File: config.mk
export PLATFORM = asap7
export DESIGN_NAME = display_scheduler_flat
export DESIGN_NICKNAME = d
export VERILOG_FILES = /design/src/rtl/display_scheduler_if.sv /design/src/rtl/display_scheduler.sv /design/src/flat_wrapper.sv
export SDC_FILE = /design/constraint.sdc
export NUM_CORES = 1
export LEC_CHECK = 0
export ABC_CLOCK_PERIOD_IN_PS = 250
export BUFFER_PORTS_ARGS = -buffer_cell BUFx2_ASAP7_75t_R
export CAP_MARGIN = 20
export CELL_PAD_IN_SITES_DETAIL_PLACEMENT = 1
export CELL_PAD_IN_SITES_GLOBAL_PLACEMENT = 1
export CORE_MARGIN = 1.2
export CORE_UTILIZATION = 42
export CORNER = TC
export CTS_BUF_LIST = BUFx8_ASAP7_75t_R
export CTS_CLUSTER_SIZE = 14
export DETAILED_ROUTE_END_ITERATION = 6
export GPL_ROUTABILITY_DRIVEN = 0
export PLACE_DENSITY = 0.79
export SETUP_SLACK_MARGIN = 2.0
export SLEW_MARGIN = 20
export SYNTH_ARGS = -nofsm -noshare
export SYNTH_HDL_FRONTEND = slang
export SYNTH_SLANG_ARGS = --single-unit
File: constraint.sdc
# times in ps, capacitances in fF
create_clock -name clk -period 250 [get_ports clk]
set_input_delay 12.5 -clock clk [delete_from_list [all_inputs] [get_ports clk]]
set_output_delay 12.5 -clock clk [all_outputs]
set_load 10 [all_outputs]
File: src/rtl/display_scheduler_if.sv
// display_scheduler_if: frame-synchronous update handshake between the datapath and the display scheduler
interface display_scheduler_if;
  logic [15:0] digits_in;
  logic [3:0] mask_in;
  logic upd_req;
  logic upd_ack;
  modport master(output digits_in, mask_in, upd_req, input upd_ack);
  modport slave(input digits_in, mask_in, upd_req, output upd_ack);
endinterface

File: src/rtl/display_scheduler.sv
// display_scheduler: blank/show four-digit multiplexer with a shadow register loaded only at frame start
module display_scheduler #(
  parameter int DWELL = 4,
  parameter int BLANK = 1
) (
  input logic clk,
  input logic btnC,
  display_scheduler_if.slave bus,
  output logic [3:0] an,
  output logic [1:0] digit_sel,
  output logic [3:0] digit_val,
  output logic frame_done
);
  typedef enum logic {PH_BLANK, PH_SHOW} phase_t;
  phase_t phase_q, phase_d;
  logic [1:0] idx_q, idx_d;
  logic [15:0] cnt_q, cnt_d, sd_q, sd_d;
  logic [3:0] sm_q, sm_d;
  logic ack_q, ack_d, fd_q, fd_d, last, cap;
  always_comb begin
    last = cnt_q == (phase_q == PH_SHOW ? 16'(DWELL - 1) : 16'(BLANK - 1));
    cap = last && phase_q == PH_BLANK && idx_q == 2'd0 && bus.upd_req;
    phase_d = last ? (phase_q == PH_SHOW ? PH_BLANK : PH_SHOW) : phase_q;
    cnt_d = last ? 16'd0 : cnt_q + 16'd1;
    idx_d = (last && phase_q == PH_SHOW) ? idx_q + 2'd1 : idx_q;
    sd_d = cap ? bus.digits_in : sd_q;
    sm_d = cap ? bus.mask_in : sm_q;
    ack_d = cap;
    fd_d = last && phase_q == PH_SHOW && idx_q == 2'd3;
  end
  always_ff @(posedge clk) begin
    if (btnC) begin
      phase_q <= PH_BLANK;
      idx_q <= 2'd0;
      cnt_q <= 16'd0;
      sd_q <= 16'd0;
      sm_q <= 4'b1111;
      ack_q <= 1'b0;
      fd_q <= 1'b0;
    end else begin
      phase_q <= phase_d;
      idx_q <= idx_d;
      cnt_q <= cnt_d;
      sd_q <= sd_d;
      sm_q <= sm_d;
      ack_q <= ack_d;
      fd_q <= fd_d;
    end
  end
  assign an = (phase_q == PH_SHOW && sm_q[idx_q]) ? ~(4'b0001 << idx_q) : 4'b1111;
  assign digit_sel = idx_q;
  assign digit_val = sd_q[{idx_q, 2'b00} +: 4];
  assign frame_done = fd_q;
  assign bus.upd_ack = ack_q;
endmodule

File: src/flat_wrapper.sv
// flat-port wrapper written by rule: the top's interface ports become plain ports
module display_scheduler_flat 
#(
  parameter int DWELL = 4,
  parameter int BLANK = 1
)
  (clk, btnC, an, digit_sel, digit_val, frame_done, bus_digits_in, bus_mask_in, bus_upd_req, bus_upd_ack);
  display_scheduler_if bus_i ();
  input logic clk;
  input logic btnC;
  output logic [3:0] an;
  output logic [1:0] digit_sel;
  output logic [3:0] digit_val;
  output logic frame_done;
  input wire logic [$bits(bus_i.digits_in)-1:0] bus_digits_in;
  input wire logic [$bits(bus_i.mask_in)-1:0] bus_mask_in;
  input wire logic [$bits(bus_i.upd_req)-1:0] bus_upd_req;
  output wire logic [$bits(bus_i.upd_ack)-1:0] bus_upd_ack;
  assign bus_i.digits_in = bus_digits_in;
  assign bus_i.mask_in = bus_mask_in;
  assign bus_i.upd_req = bus_upd_req;
  assign bus_upd_ack = bus_i.upd_ack;
  display_scheduler #(.DWELL(DWELL), .BLANK(BLANK)) u_core (.clk(clk), .btnC(btnC), .bus(bus_i), .an(an), .digit_sel(digit_sel), .digit_val(digit_val), .frame_done(frame_done));
endmodule
[Yosys cells after proc, flatten, opt, wreduce, memory -nomap -nowiden]
Index checks and enable logic that the tools add are counted.
Word-level totals
  bits in registers: 41
  latch bits: 0
  memory bits (writable): 0
  memory bits (read-only): 0
  input port bits: 23
  output and inout port bits: 12
  logic and storage cells: 29
  memories kept: 0
Cells by class
  $add $sub $neg: 2
  $mul: 0
  div/mod/pow operators: 0
  $lt $le $gt $ge: 1
  equal/unequal tests: 2
  shift-type cells: 2
  multiplexer cells: 5
  bitwise logic cells: 2
  reductions and logical operators: 8
Operators with widths (count)
  adder 16 x 1 -> 16 bit (second input constant): 1
  equality test 16 bit: 1
  indexed part select 16 x 5 -> 4 bit: 1
  logical AND 1 bit: 6
  2-to-1 mux 4 bit: 1
  NOT 4 bit: 1
  left shift 1 x 2 -> 4 bit (first input constant): 1
  < comparator 2 x 3 -> 1 bit (second input constant): 1
  adder 2 x 1 -> 2 bit (second input constant): 1
  binary-select mux 1 bit (select 2 bit): 1
  equality test 2 bit (second input constant): 1
  zero test 2 bit: 1
  2-to-1 mux 1 bit: 2
  2-to-1 mux 2 bit: 1
  OR reduction 2 bit: 1
  NOT 1 bit: 1

[Longest topological paths before layout]
Gate-level depths: netlist of run 1.
  word-level depth: 5
  depth in mapped cells: 6
  depth with buffers taken out: 4

[Worst setup path after synthesis of run 1]
No wires, ideal clock.
  path kind: register -> output
  start: register u_core.idx_q[1], in the netlist u_core.digit_sel[1]
  end: output digit_val[0]
  data arrival time: 263.6 ps
  required time: 237.5 ps
  setup slack: -26.1 ps
  cell stages (with the launch flop): 6
  path buffers: 2
  cell sequence: DFFHQNx1 -> BUFx2 -> BUFx2 -> INVx1 -> OAI21x1 -> AO21x1
Between the ends
  cells in the longest elaborated chain, start to end: 1
Ends and longest elaborated chain
  from (decl): line display_scheduler.sv:16  | logic [1:0] idx_q, idx_d;
  from (signal assigned): line display_scheduler.sv:42  | idx_q <= idx_d;
  indexed part select 16 x 5 -> 4 bit: line display_scheduler.sv:52  | assign digit_val = sd_q[{idx_q, 2'b00} +: 4];
  to (decl): line flat_wrapper.sv:13  | output logic [3:0] digit_val;
Every way passes these cells.

[Worst setup path in the final report of run 1]
  start: register u_core.idx_q[1], in the netlist u_core.digit_sel[1]
  end: output digit_val[3]
Same word-level chain as after synthesis.

==> results of run 1 <==
[Yosys cell counts (5+ instances only)]
cell,number
AND4x1,20
OA211x2,7
NAND2x1,12
BUFx2,12
OAI21x1,10
AO21x1,5
OR3x1,9
INVx1,30
AND3x1,9
AOI211x1,17
AND2x2,12
OR4x1,11
DFFHQNx1,41
AND5x1,6
[how the worst min path moves through the flow]
stage	startpoint	to	slack, ps	cells past startpoint
4_1_cts	bus_digits_in[10]	u_core.sd_q[10]	11	4
5_1_grt	bus_digits_in[10]	u_core.sd_q[10]	11	4
6_report	bus_digits_in[10]	u_core.sd_q[10]	11	4
3_3_place_gp	u_core.sd_q[11]	u_core.sd_q[11]	58	1
2_1_floorplan	btnC	u_core.sd_q[0]	40	2
3_5_place_dp	u_core.sd_q[8]	u_core.sd_q[8]	58	1
[sequential cells by signal, summed over array words and instances, names as in the netlist]
signal              flops
u_core.sd_q            16
u_core.cnt_q           16
u_core.frame_done       1
u_core.phase_q          1
u_core.digit_sel        2
u_core.bus.upd_ack      1
u_core.sm_q             4
[routing by layer]
| metal | vias to the layer above | wire length (um) | track usage |
|---|---|---|---|
| M2 | 1179 | 262 | 0.145 |
| M4 | 24 | 42 | 0.0212 |
| M3 | 107 | 297 | 0.125 |
| M5 | 0 | 21 | 0.0206 |
| M7 | - | 0 | 0 |
| M1 | 913 | - | - |
| M6 | 0 | 0 | 0 |
[worst max-delay path: cells and delay by family (launching register included)]
| family | cells | cell delay (ps) |
|---|---|---|
| flops | 1 | 57 |
| simple gates | 1 | 11 |
| compound gates | 2 | 61 |
| buf+inv | 2 | 52 |
[where the power goes]
group	internal (uW)	total [uW]	switching [uW]
sequential	267	296	28.8
combinational	118	267	150
clock	69.3	131	62.1
total	454	694	240
[repair_timing]
| action | in CTS | in global routing |
|---|---|---|
| resized for setup | 14 | 14 |
| endpoints found under the setup margin | 6 | 19 |
| setup buffers | 3 | 1 |
[final cells by class]
type	instances	area (um2)
Clock buffer	5	0.875
Fill cell	477	33.7
Multi-Input combinational cell	141	15.8
Timing Repair Buffer	60	5.42
Clock inverter	1	0.0583
Sequential cell	41	12.0
Inverter	30	1.37
Tap cell	62	1.81
[cell families (layout without fill, tap and decap cells)]
group,Yosys count,in the layout,synth area share
AO/OA/AOI/OAI,46,46,0.208
XOR/XNOR,3,3,0.0157
buffers and inverters,49,96,0.0968
flip-flops,41,41,0.389
AND/OR/NAND/NOR,92,92,0.290
[through the flow]
stage	area, um2	power, uW	hold WS, ps	setup TNS (ps)	setup slack, ps
final	37.3	694	10.8	0	2.35
after global routing	37.3	715	10.7	-10.2	-2.79
after CTS	36.9	694	11.0	0	2.47
after detailed placement	35.4	557	58.4	0	4.74
after global placement	35.4	553	57.9	0	9.37
after floorplan	30.7	514	40.5	0	2.21
==> summary.md, run 1 <==
| Metric | Value |
|---|---|
| Status | `finished clean` |
| Mapped Nets | `about 250` |
| # H-tree levels | `2` |
| Most frequent cells in the layout | `DFFHQNx1, INVx1, BUFx2` |
| Num rows | `31` |
| Critical Path AT | `approximately 240 ps` |
| GR Util All Layers | `0.0642` |
| Worst Hold Class | `in -> reg` |
| RSZ-0062 raised after global routing | `yes` |
| Number of I/O port buffers | `34` |
| Clk sink count | `a little over 40` |
| Worst flop-to-flop path startpoint | `u_core.cnt_q[9]` |
| Core Region | `71.0 um2` |
| Internal reg-to-reg setup slack | `approximately 9.1 ps` |
| Mapped Area | `about 30 um2` |
| Area contributors post-synth | `DFFHQNx1, AOI211x1, AND4x1` |
| Worst Skew | `between 2 and 2.5 ps` |
| CP max FO | `16` |
| Crit end category | `output port` |
| Mapped Avg Cell Area | `between 0.1 and 0.15 um2` |
| Period Utilization, post-route | `0.991` |
| Slew @ Worst Pin | `74.5 ps` |
| Hold Vio Cnt, Final | `0` |
| Starting Density | `0.433` |
| Worst VDD drop | `around 4.7 mV` |
| Routed len/inst | `between 1.5 and 2 um` |
| Req. time, crit path | `around 240 ps` |
| Yosys top cell area share | `0.389` |
| CP max stage delay | `57 ps` |
| Via count | `2,223` |
| Fin cells | `340` |
| Setup violation total in the final timing report | `0` |
| Crit path to | `digit_val[3]` |
| Synth Flop Type | `DFFHQNx1` |
| Synthesis warning total | `1` |
| Share of cells above drive strength 1 | `0.371` |
| CTS Buf Count | `5` |
| Slowest cell on the critical path | `DFFHQNx1` |
| Register bit count reported by yosys | `41` |
| Final wirelength | `about 620 um` |
| Worst setup startpoint | `u_core.digit_sel[1]` |
| Maxcap violations | `0` |
| Static leakage | `around 0.036 uW` |
| R2R depth | `5` |
| Asr flop ratio synth | `0` |
| Remaining global-route overflow | `0` |
| Die ar. | `between 100 and 150 um2` |
| Tmin final | `approximately 250 ps` |
| Antenna viol nets, final | `0` |
| Vias/cell | `6.54` |
| Placed insts | `330` |
| Post-CTS Hold Fix Bufs | `0` |
| Most used cell, CP | `BUFx6f` |
| Seq/Total Area, Yosys | `0.389` |
| Worst-path clk slew | `between 15 and 20 ps` |
| Nets | `between 300 and 400` |
| Area Overhead vs Synth | `21.5%` |
| Root Driver | `BUFx8` |
| Most common library cell in the layout ignoring fill and taps | `DFFHQNx1` |
| Die H | `approximately 11 um` |
| Clk buf depth | `2` |
| CP cell instances | `BUFx6f, NAND2x1, OA211x2, AO21x1, BUFx6f` |
| Startpoint types | `flop` |
| Post-layout util | `0.526` |
| Fmax | `roughly 4 GHz` |
| Largest net degree at the start of global routing | `22` |
| Drt first pass iters | `2` |
| # diodes | `0` |
| Worst rel slew slack | `0.767` |
| Vias in the first global route | `2,182` |
| Die Wd | `about 11 um` |
| CTS tree | `built` |
| DRT iter0 DRCs | `37` |
| Setup CP Type | `reg -> out` |
| Syn Inst Count | `231` |
| Post-synth top area cell | `DFFHQNx1` |
| Max-slew violations | `0` |
| # IOs | `35` |
| RR Endpoint | `u_core.sd_q[2]` |
| HPWL Detailed | `about 470 um` |
| Synth cell types | `27` |
| Pwr Density | `about 19,000 mW/mm2` |
| First-pass GRT wire length | `about 1 mm` |
| DRC viols | `0` |
| Skew-Pair Late Insertion Delay | `48 ps` |
(Power assumes the default switching activity.)
==> run 2, diff against run 1 <==
Settings changed: ABC_CLOCK_PERIOD_IN_PS 250 to 230, CORE_UTILIZATION 42 to 45, PLACE_DENSITY 0.79 to 0.81.
Clock period 250 ps to 230 ps, I/O delays scaled along.
==> run 2 against run 1 <==
The run now ends with setup timing unresolved. Design area up 11%. Via count up 12%. Register-to-register slack worse by 19 ps. Die area down 5.2%. Routed wire length up 18%. Clock skew about the same. First-iteration DRC count down 19%. Combinational power up 34%. Flip-flop and latch count unchanged. Highest routed layer unchanged.
==> summary.md, run 2 (synthesis gave the netlist of run 1 again) <==
| Metric | Value |
|---|---|
| Stages on the worst setup path | `5` |
| Worst Path Buf+Inv | `2` |
| Placed insts | `340` |
| RR Endpoint | `u_core.sd_q[12]` |
| Tmin final | `248 ps` |
| Internal | `between 500 and 600 uW` |
| Crit end category | `output port` |
| Sw Pwr | `between 200 and 300 uW` |
| Worst setup slack after layout | `-18.2 ps` |
| Remaining global-route overflow | `0` |
| Static leakage | `0.0435 uW` |
| Routed len/inst | `2.02 um` |
| Slew @ Worst Pin | `slightly below 80 ps` |
| Vias in the first global route | `around 2,300` |
| Crit path to | `digit_val[0]` |
| Hold Vio Cnt, Final | `0` |
| Largest net degree at the start of global routing | `20` |
| Share of cells above drive strength 1 | `0.462` |
| Nets | `between 300 and 400` |
| # H-tree levels | `2` |
| Final setup TNS | `-271 ps` |
| M2 wire length | `300 um` |
| Worst-path clk slew | `18 ps` |
| Final wirelength | `roughly 740 um` |
| Internal reg-to-reg setup slack | `-10 ps` |
| Die ar. | `114 um2` |
| Violated checks | `setup timing` |
| Critical Path AT | `around 240 ps` |
| CP cell instances | `BUFx6f, NAND2x1, OA211x2, AO21x1, BUFx6f` |
| Placed Area | `~38 um2` |
| Status | `finished, violations left` |
| Maxcap violations | `0` |
| Fmax | `4.03 GHz` |
| Post-layout util | `0.621` |
| Clock power frac | `0.184` |
| Starting Density | `0.462` |
| Worst flop-to-flop path startpoint | `u_core.digit_sel[0]` |
| Worst setup startpoint | `u_core.digit_sel[1]` |
| GR Util All Layers | `0.0729` |
| Most used cell, CP | `BUFx6f` |
| DRC viols | `0` |
| Die H | `~11 um` |
| Drt first pass iters | `3` |
| M4 WL | `roughly 45 um` |
| Req. time, crit path | `219 ps` |
| # IOs | `35` |
| Pwr Density | `20,200 mW/mm2` |
| Vias/cell | `roughly 6.8` |
| DRT iter0 DRCs | `30` |
| Setup violation total in the final timing report | `32` |
| Via count | `2,479` |
| Fin cells | `363` |
| Core Region | `66.5 um2` |
| # diodes | `0` |
| Sequential power share | `0.384` |
| Die Wd | `10.7 um` |
| Number of I/O port buffers | `34` |
| Period Utilization, post-route | `1.08` |
| Worst Skew | `2.44 ps` |
| HPWL Detailed | `roughly 490 um` |
| Power Total | `833 uW` |
| Skew-Pair Late Insertion Delay | `slightly below 50 ps` |
| Antenna viol nets, final | `0` |
| Switching Fraction | `0.350` |
| Clk buf depth | `2` |
| M3 wire len | `roughly 370 um` |
| Setup CP Type | `reg -> out` |
| Slowest cell on the critical path | `DFFHQNx1` |
| Num rows | `30` |
| CP max FO | `9` |
| CTS tree | `built` |
| R2R depth | `6` |
| First-pass GRT wire length | `roughly 1.1 mm` |
| Area Overhead vs Synth | `34.4%` |
| Finished Cell Area | `between 40 and 50 um2` |
| CP max stage delay | `between 60 and 70 ps` |
| Top Registers | `u_core.cnt_q x16, u_core.sd_q x16, u_core.sm_q x4` |
| CTS Buf Count | `5` |
| Startpoint types | `flop` |
| Worst rel slew slack | `0.752` |
| Combinational power share | `0.432` |
| Worst VDD drop | `about 5.4 mV` |
| Most frequent cells in the layout | `DFFHQNx1, BUFx3, INVx1` |
| Root Driver | `BUFx8` |
| Clk sink count | `between 40 and 50` |
| Worst Hold Class | `in -> reg` |
| CP delay by family, top | `flip-flops` |
| RSZ-0062 raised after global routing | `yes` |
| Max-slew violations | `0` |
| Most common library cell in the layout ignoring fill and taps | `DFFHQNx1` |
-- run 2: cell types whose count changed in the layout (fill, tap and decap cells not counted), sizes merged --
| cell | delta |
|---|---|
| INV | +2 |
| BUF | +22 |
| OA31 | +1 |
-- run 2: worst min-delay path by stage --
stage | to | depth (start not counted) | start | slack [ps]
4_1_cts | u_core.sd_q[10] | 4 | bus_digits_in[10] | 9
5_1_grt | u_core.sd_q[10] | 4 | bus_digits_in[10] | 9
3_3_place_gp | u_core.sd_q[8] | 1 | u_core.sd_q[8] | 57
2_1_floorplan | u_core.sd_q[1] | 2 | btnC | 39
6_report | u_core.sd_q[10] | 4 | bus_digits_in[10] | 8
3_5_place_dp | u_core.sd_q[8] | 1 | u_core.sd_q[8] | 57
-- run 2: worst min-delay path: stages --
cell      delay [ps]
BUFx2             15
INVx1              6
AND4x1            27
AOI211x1          11
-- run 2: layer usage --
metal / vias to the layer above / GRT usage / part of all wire
M1: 963 / - / -
M2: 1359 / 0.164 / 0.41
M3: 134 / 0.153 / 0.50
M4: 23 / 0.0183 / 0.061
M5: 0 / 0.0171 / 0.029
M6: 0 / 0 / 0
M7: - / 0 / 0
-- run 2: through the flow --
step	hold WS, ps	worst slack (ps)
final	8.26	-18.2
after global routing	8.97	-23.9
after CTS	9.35	-17.0
after detailed placement	57.4	-13.8
after global placement	57.5	-6.78
after floorplan	39.5	-17.7
-- run 2: repair_timing --
item                                    CTS  global route
hold endpoints to repair                  0             0
setup buffers                             3             6
gates resized for setup                  25            17
pin swaps                                 6            23
gates cloned                              0             6
endpoints found under the setup margin   12            42
hold buffers                              0             0
-- run 2: power by group through the flow --
stage | Sequential (uW) | Clock (uW) | Combinational, uW
floorplan | 320 | 0 | 257
global placement | 327 | 0 | 293
detailed placement | 328 | 0 | 294
CTS | 320 | 154 | 311
global route | 322 | 161 | 373
finish | 320 | 153 | 359
-- run 2: layout make-up --
cell class,count,area [um2]
Sequential cell,41,12.0
Tap cell,60,1.75
Clock inverter,3,0.204
Timing Repair Buffer,82,8.00
Fill cell,490,25.2
Inverter,30,1.37
Clock buffer,5,0.875
Multi-Input combinational cell,142,17.1
==> run 3, diff against run 2 <==
Settings changed: ABC_CLOCK_PERIOD_IN_PS 230 to 310, GPL_TIMING_DRIVEN set to 0, SETUP_SLACK_MARGIN 2.0 to unset.
Clock period 230 ps to 310 ps, I/O delays scaled along.
==> run 3 against run 2 <==
The flow now finishes without violations. Hold slack improved by 5.0 ps. Clock skew rose by 0.58 ps. Power fell by 34%. Clock power fell by 27%. Register-to-register slack improved by 59 ps. Core utilization fell by 8.0 points. Largest cell class unchanged. Largest power group is now sequential cells.
==> summary.md, run 3 (synthesis gave the netlist of run 1 again) <==
| Metric | Value |
|---|---|
| DRC viols | `0` |
| Skew-Pair Late Insertion Delay | `approximately 48 ps` |
| Via count | `about 2,200` |
| Critical Path AT | `285 ps` |
| RR Endpoint | `u_core.digit_sel[0]` |
| Largest net degree at the start of global routing | `13` |
| Top Registers | `u_core.cnt_q x16, u_core.sd_q x16, u_core.sm_q x4` |
| Clk buf depth | `2` |
| Worst Path Buf+Inv | `4` |
| Final setup TNS | `0 ps` |
| Nets | `slightly below 300` |
| Core Region | `~66 um2` |
| Root Driver | `BUFx8` |
| Crit path to | `an[1]` |
| CP max stage delay | `50 ps` |
| Worst Skew | `between 3 and 4 ps` |
| Worst VDD drop | `roughly 4.5 mV` |
| Vias in the first global route | `approximately 2,200` |
| Fin cells | `between 300 and 400` |
| Slew @ Worst Pin | `around 60 ps` |
| Stages on the worst setup path | `5` |
| CP delay by family, top | `buffers and inverters` |
| Worst flop-to-flop path startpoint | `u_core.cnt_q[4]` |
| Most used cell, CP | `BUFx2` |
| Crit end category | `output port` |
| Remaining global-route overflow | `0` |
| CP max FO | `10` |
| Static leakage | `~0.032 uW` |
| Post-CTS Setup Repair Bufs | `0` |
| Worst rel slew slack | `0.817` |
| Placed insts | `325` |
| Antenna viol nets, final | `0` |
| Worst setup startpoint | `u_core.digit_sel[1]` |
| # IOs | `35` |
| Final wirelength | `603 um` |
| Area Overhead vs Synth | `17.1%` |
| Most frequent cells in the layout | `BUFx2, DFFHQNx1, INVx1` |
| HPWL Detailed | `between 400 and 500 um` |
| GR Util All Layers | `0.0680` |
| Fmax | `roughly 3.3 GHz` |
| Period Utilization, post-route | `0.969` |
| Clk sink count | `41` |
| Die Wd | `between 10 and 15 um` |
| First-pass GRT wire length | `~1 mm` |
| Tmin final | `300 ps` |
| Hold Vio Cnt, Final | `0` |
| DRT iter0 DRCs | `50` |
| Setup violation total in the final timing report | `0` |
| Routed len/inst | `~1.8 um` |
| Pre-CTS setup slack | `47.3 ps` |
| Pwr Density | `approximately 15,000 mW/mm2` |
| # diodes | `0` |
| Drt first pass iters | `2` |
| Setup CP Type | `reg -> out` |
| Number of I/O port buffers | `34` |
| CP cell instances | `BUFx2, BUFx2, INVx2, OR4x1, BUFx2` |
| Worst Hold Class | `in -> reg` |
| Fillcell total | `~470` |
| CTS tree | `built` |
| Startpoint types | `flop` |
| # H-tree levels | `2` |
| Slowest cell on the critical path | `DFFHQNx1` |
| Maxcap violations | `0` |
| Status | `finished clean` |
| Die ar. | `about 110 um2` |
| Max-slew violations | `0` |
| Worst-path clk slew | `roughly 17 ps` |
| R2R depth | `5` |
| Starting Density | `0.462` |
| Most common library cell in the layout ignoring fill and taps | `BUFx2` |
| Die H | `10.7 um` |
| Internal reg-to-reg setup slack | `roughly 49 ps` |
| Worst setup slack after layout | `between 9 and 10 ps` |
| Req. time, crit path | `295 ps` |
| Num rows | `30` |
| CTS Buf Count | `5` |
| RSZ-0062 raised after global routing | `no` |
| Share of cells above drive strength 1 | `0.346` |
| Vias/cell | `between 6 and 7` |
| Hold_ws | `roughly 13 ps` |
==> run 3: cell count changes in the layout (fill, tap and decap cells not counted), moves of 3 or more <==
cell    change
BUFx6f     -17
BUFx3      -29
AO21x1      +3
OR4x1       +3
AO21x2      -3
BUFx2      +19
AND5x2      -4
AND5x1      +4
OR4x2       -3
==> run 3: worst min path at each step <==
| stage | cells after the start | to | slack, ps | start |
|---|---|---|---|---|
| final | 4 | u_core.sd_q[8] | 13 | bus_digits_in[8] |
| after global placement | 1 | u_core.sd_q[11] | 58 | u_core.sd_q[11] |
| after detailed placement | 1 | u_core.sd_q[9] | 57 | u_core.sd_q[9] |
| after floorplan | 2 | u_core.sd_q[0] | 43 | btnC |
| after global routing | 4 | u_core.sd_q[13] | 14 | bus_digits_in[13] |
| after CTS | 4 | u_core.sm_q[3] | 14 | bus_mask_in[3] |
==> run 3: layer usage <==
metal	routed length [um]	global-route usage	vias up
M7	0	0	-
M3	276	0.129	96
M6	0	0	0
M4	35	0.0222	28
M2	272	0.163	1212
M1	-	-	900
M5	19	0.0160	0
==> run 3: timing repair <==
action | CTS | global route
gates resized for setup | 1 | 0
hold buffers | 0 | 0
hold endpoints to repair | 0 | 0
setup endpoints to repair | 6 | 0
==> run 3: through the flow <==
step	total power, uW	utilization	cell area, um2
after global placement	447	0.526	34.9
after CTS	555	0.541	36.0
after global routing	569	0.541	36.0
after detailed placement	448	0.526	34.9
final	552	0.541	36.0
after floorplan	415	-	30.7
==> run 3: where the power goes <==
group | internal (uW) | leakage, uW | switching [uW] | total (uW)
Sequential | 215 | 0.00906 | 19.5 | 234
Clock | 57.2 | 0.00132 | 53.6 | 111
Combinational | 85.7 | 0.0218 | 121 | 207
Total | 358 | 0.0321 | 195 | 552
==> run 3: worst reg2reg max path, delay by kind of cell, from the launching register on <==
kind	cells	stage delay, ps
and+or+nand+nor	3	116
DFF	1	73
buffers and inverters	1	37
AOI/OAI and AO/OA	1	24
==> run 3: layout make-up <==
| type | count | area [um2] | share of cell area |
|---|---|---|---|
| inverter | 30 | 1.33 | 0.0369 |
| tap | 60 | 1.75 | 0.0486 |
| buffer | 19 | 1.66 | 0.0462 |
| timing repair buffer | 34 | 2.48 | 0.0689 |
| clock inverter | 2 | 0.131 | 0.00365 |
| sequential | 41 | 12.0 | 0.332 |
| multi-input combinational | 141 | 15.8 | 0.439 |
| clock buffer | 5 | 0.875 | 0.0243 |
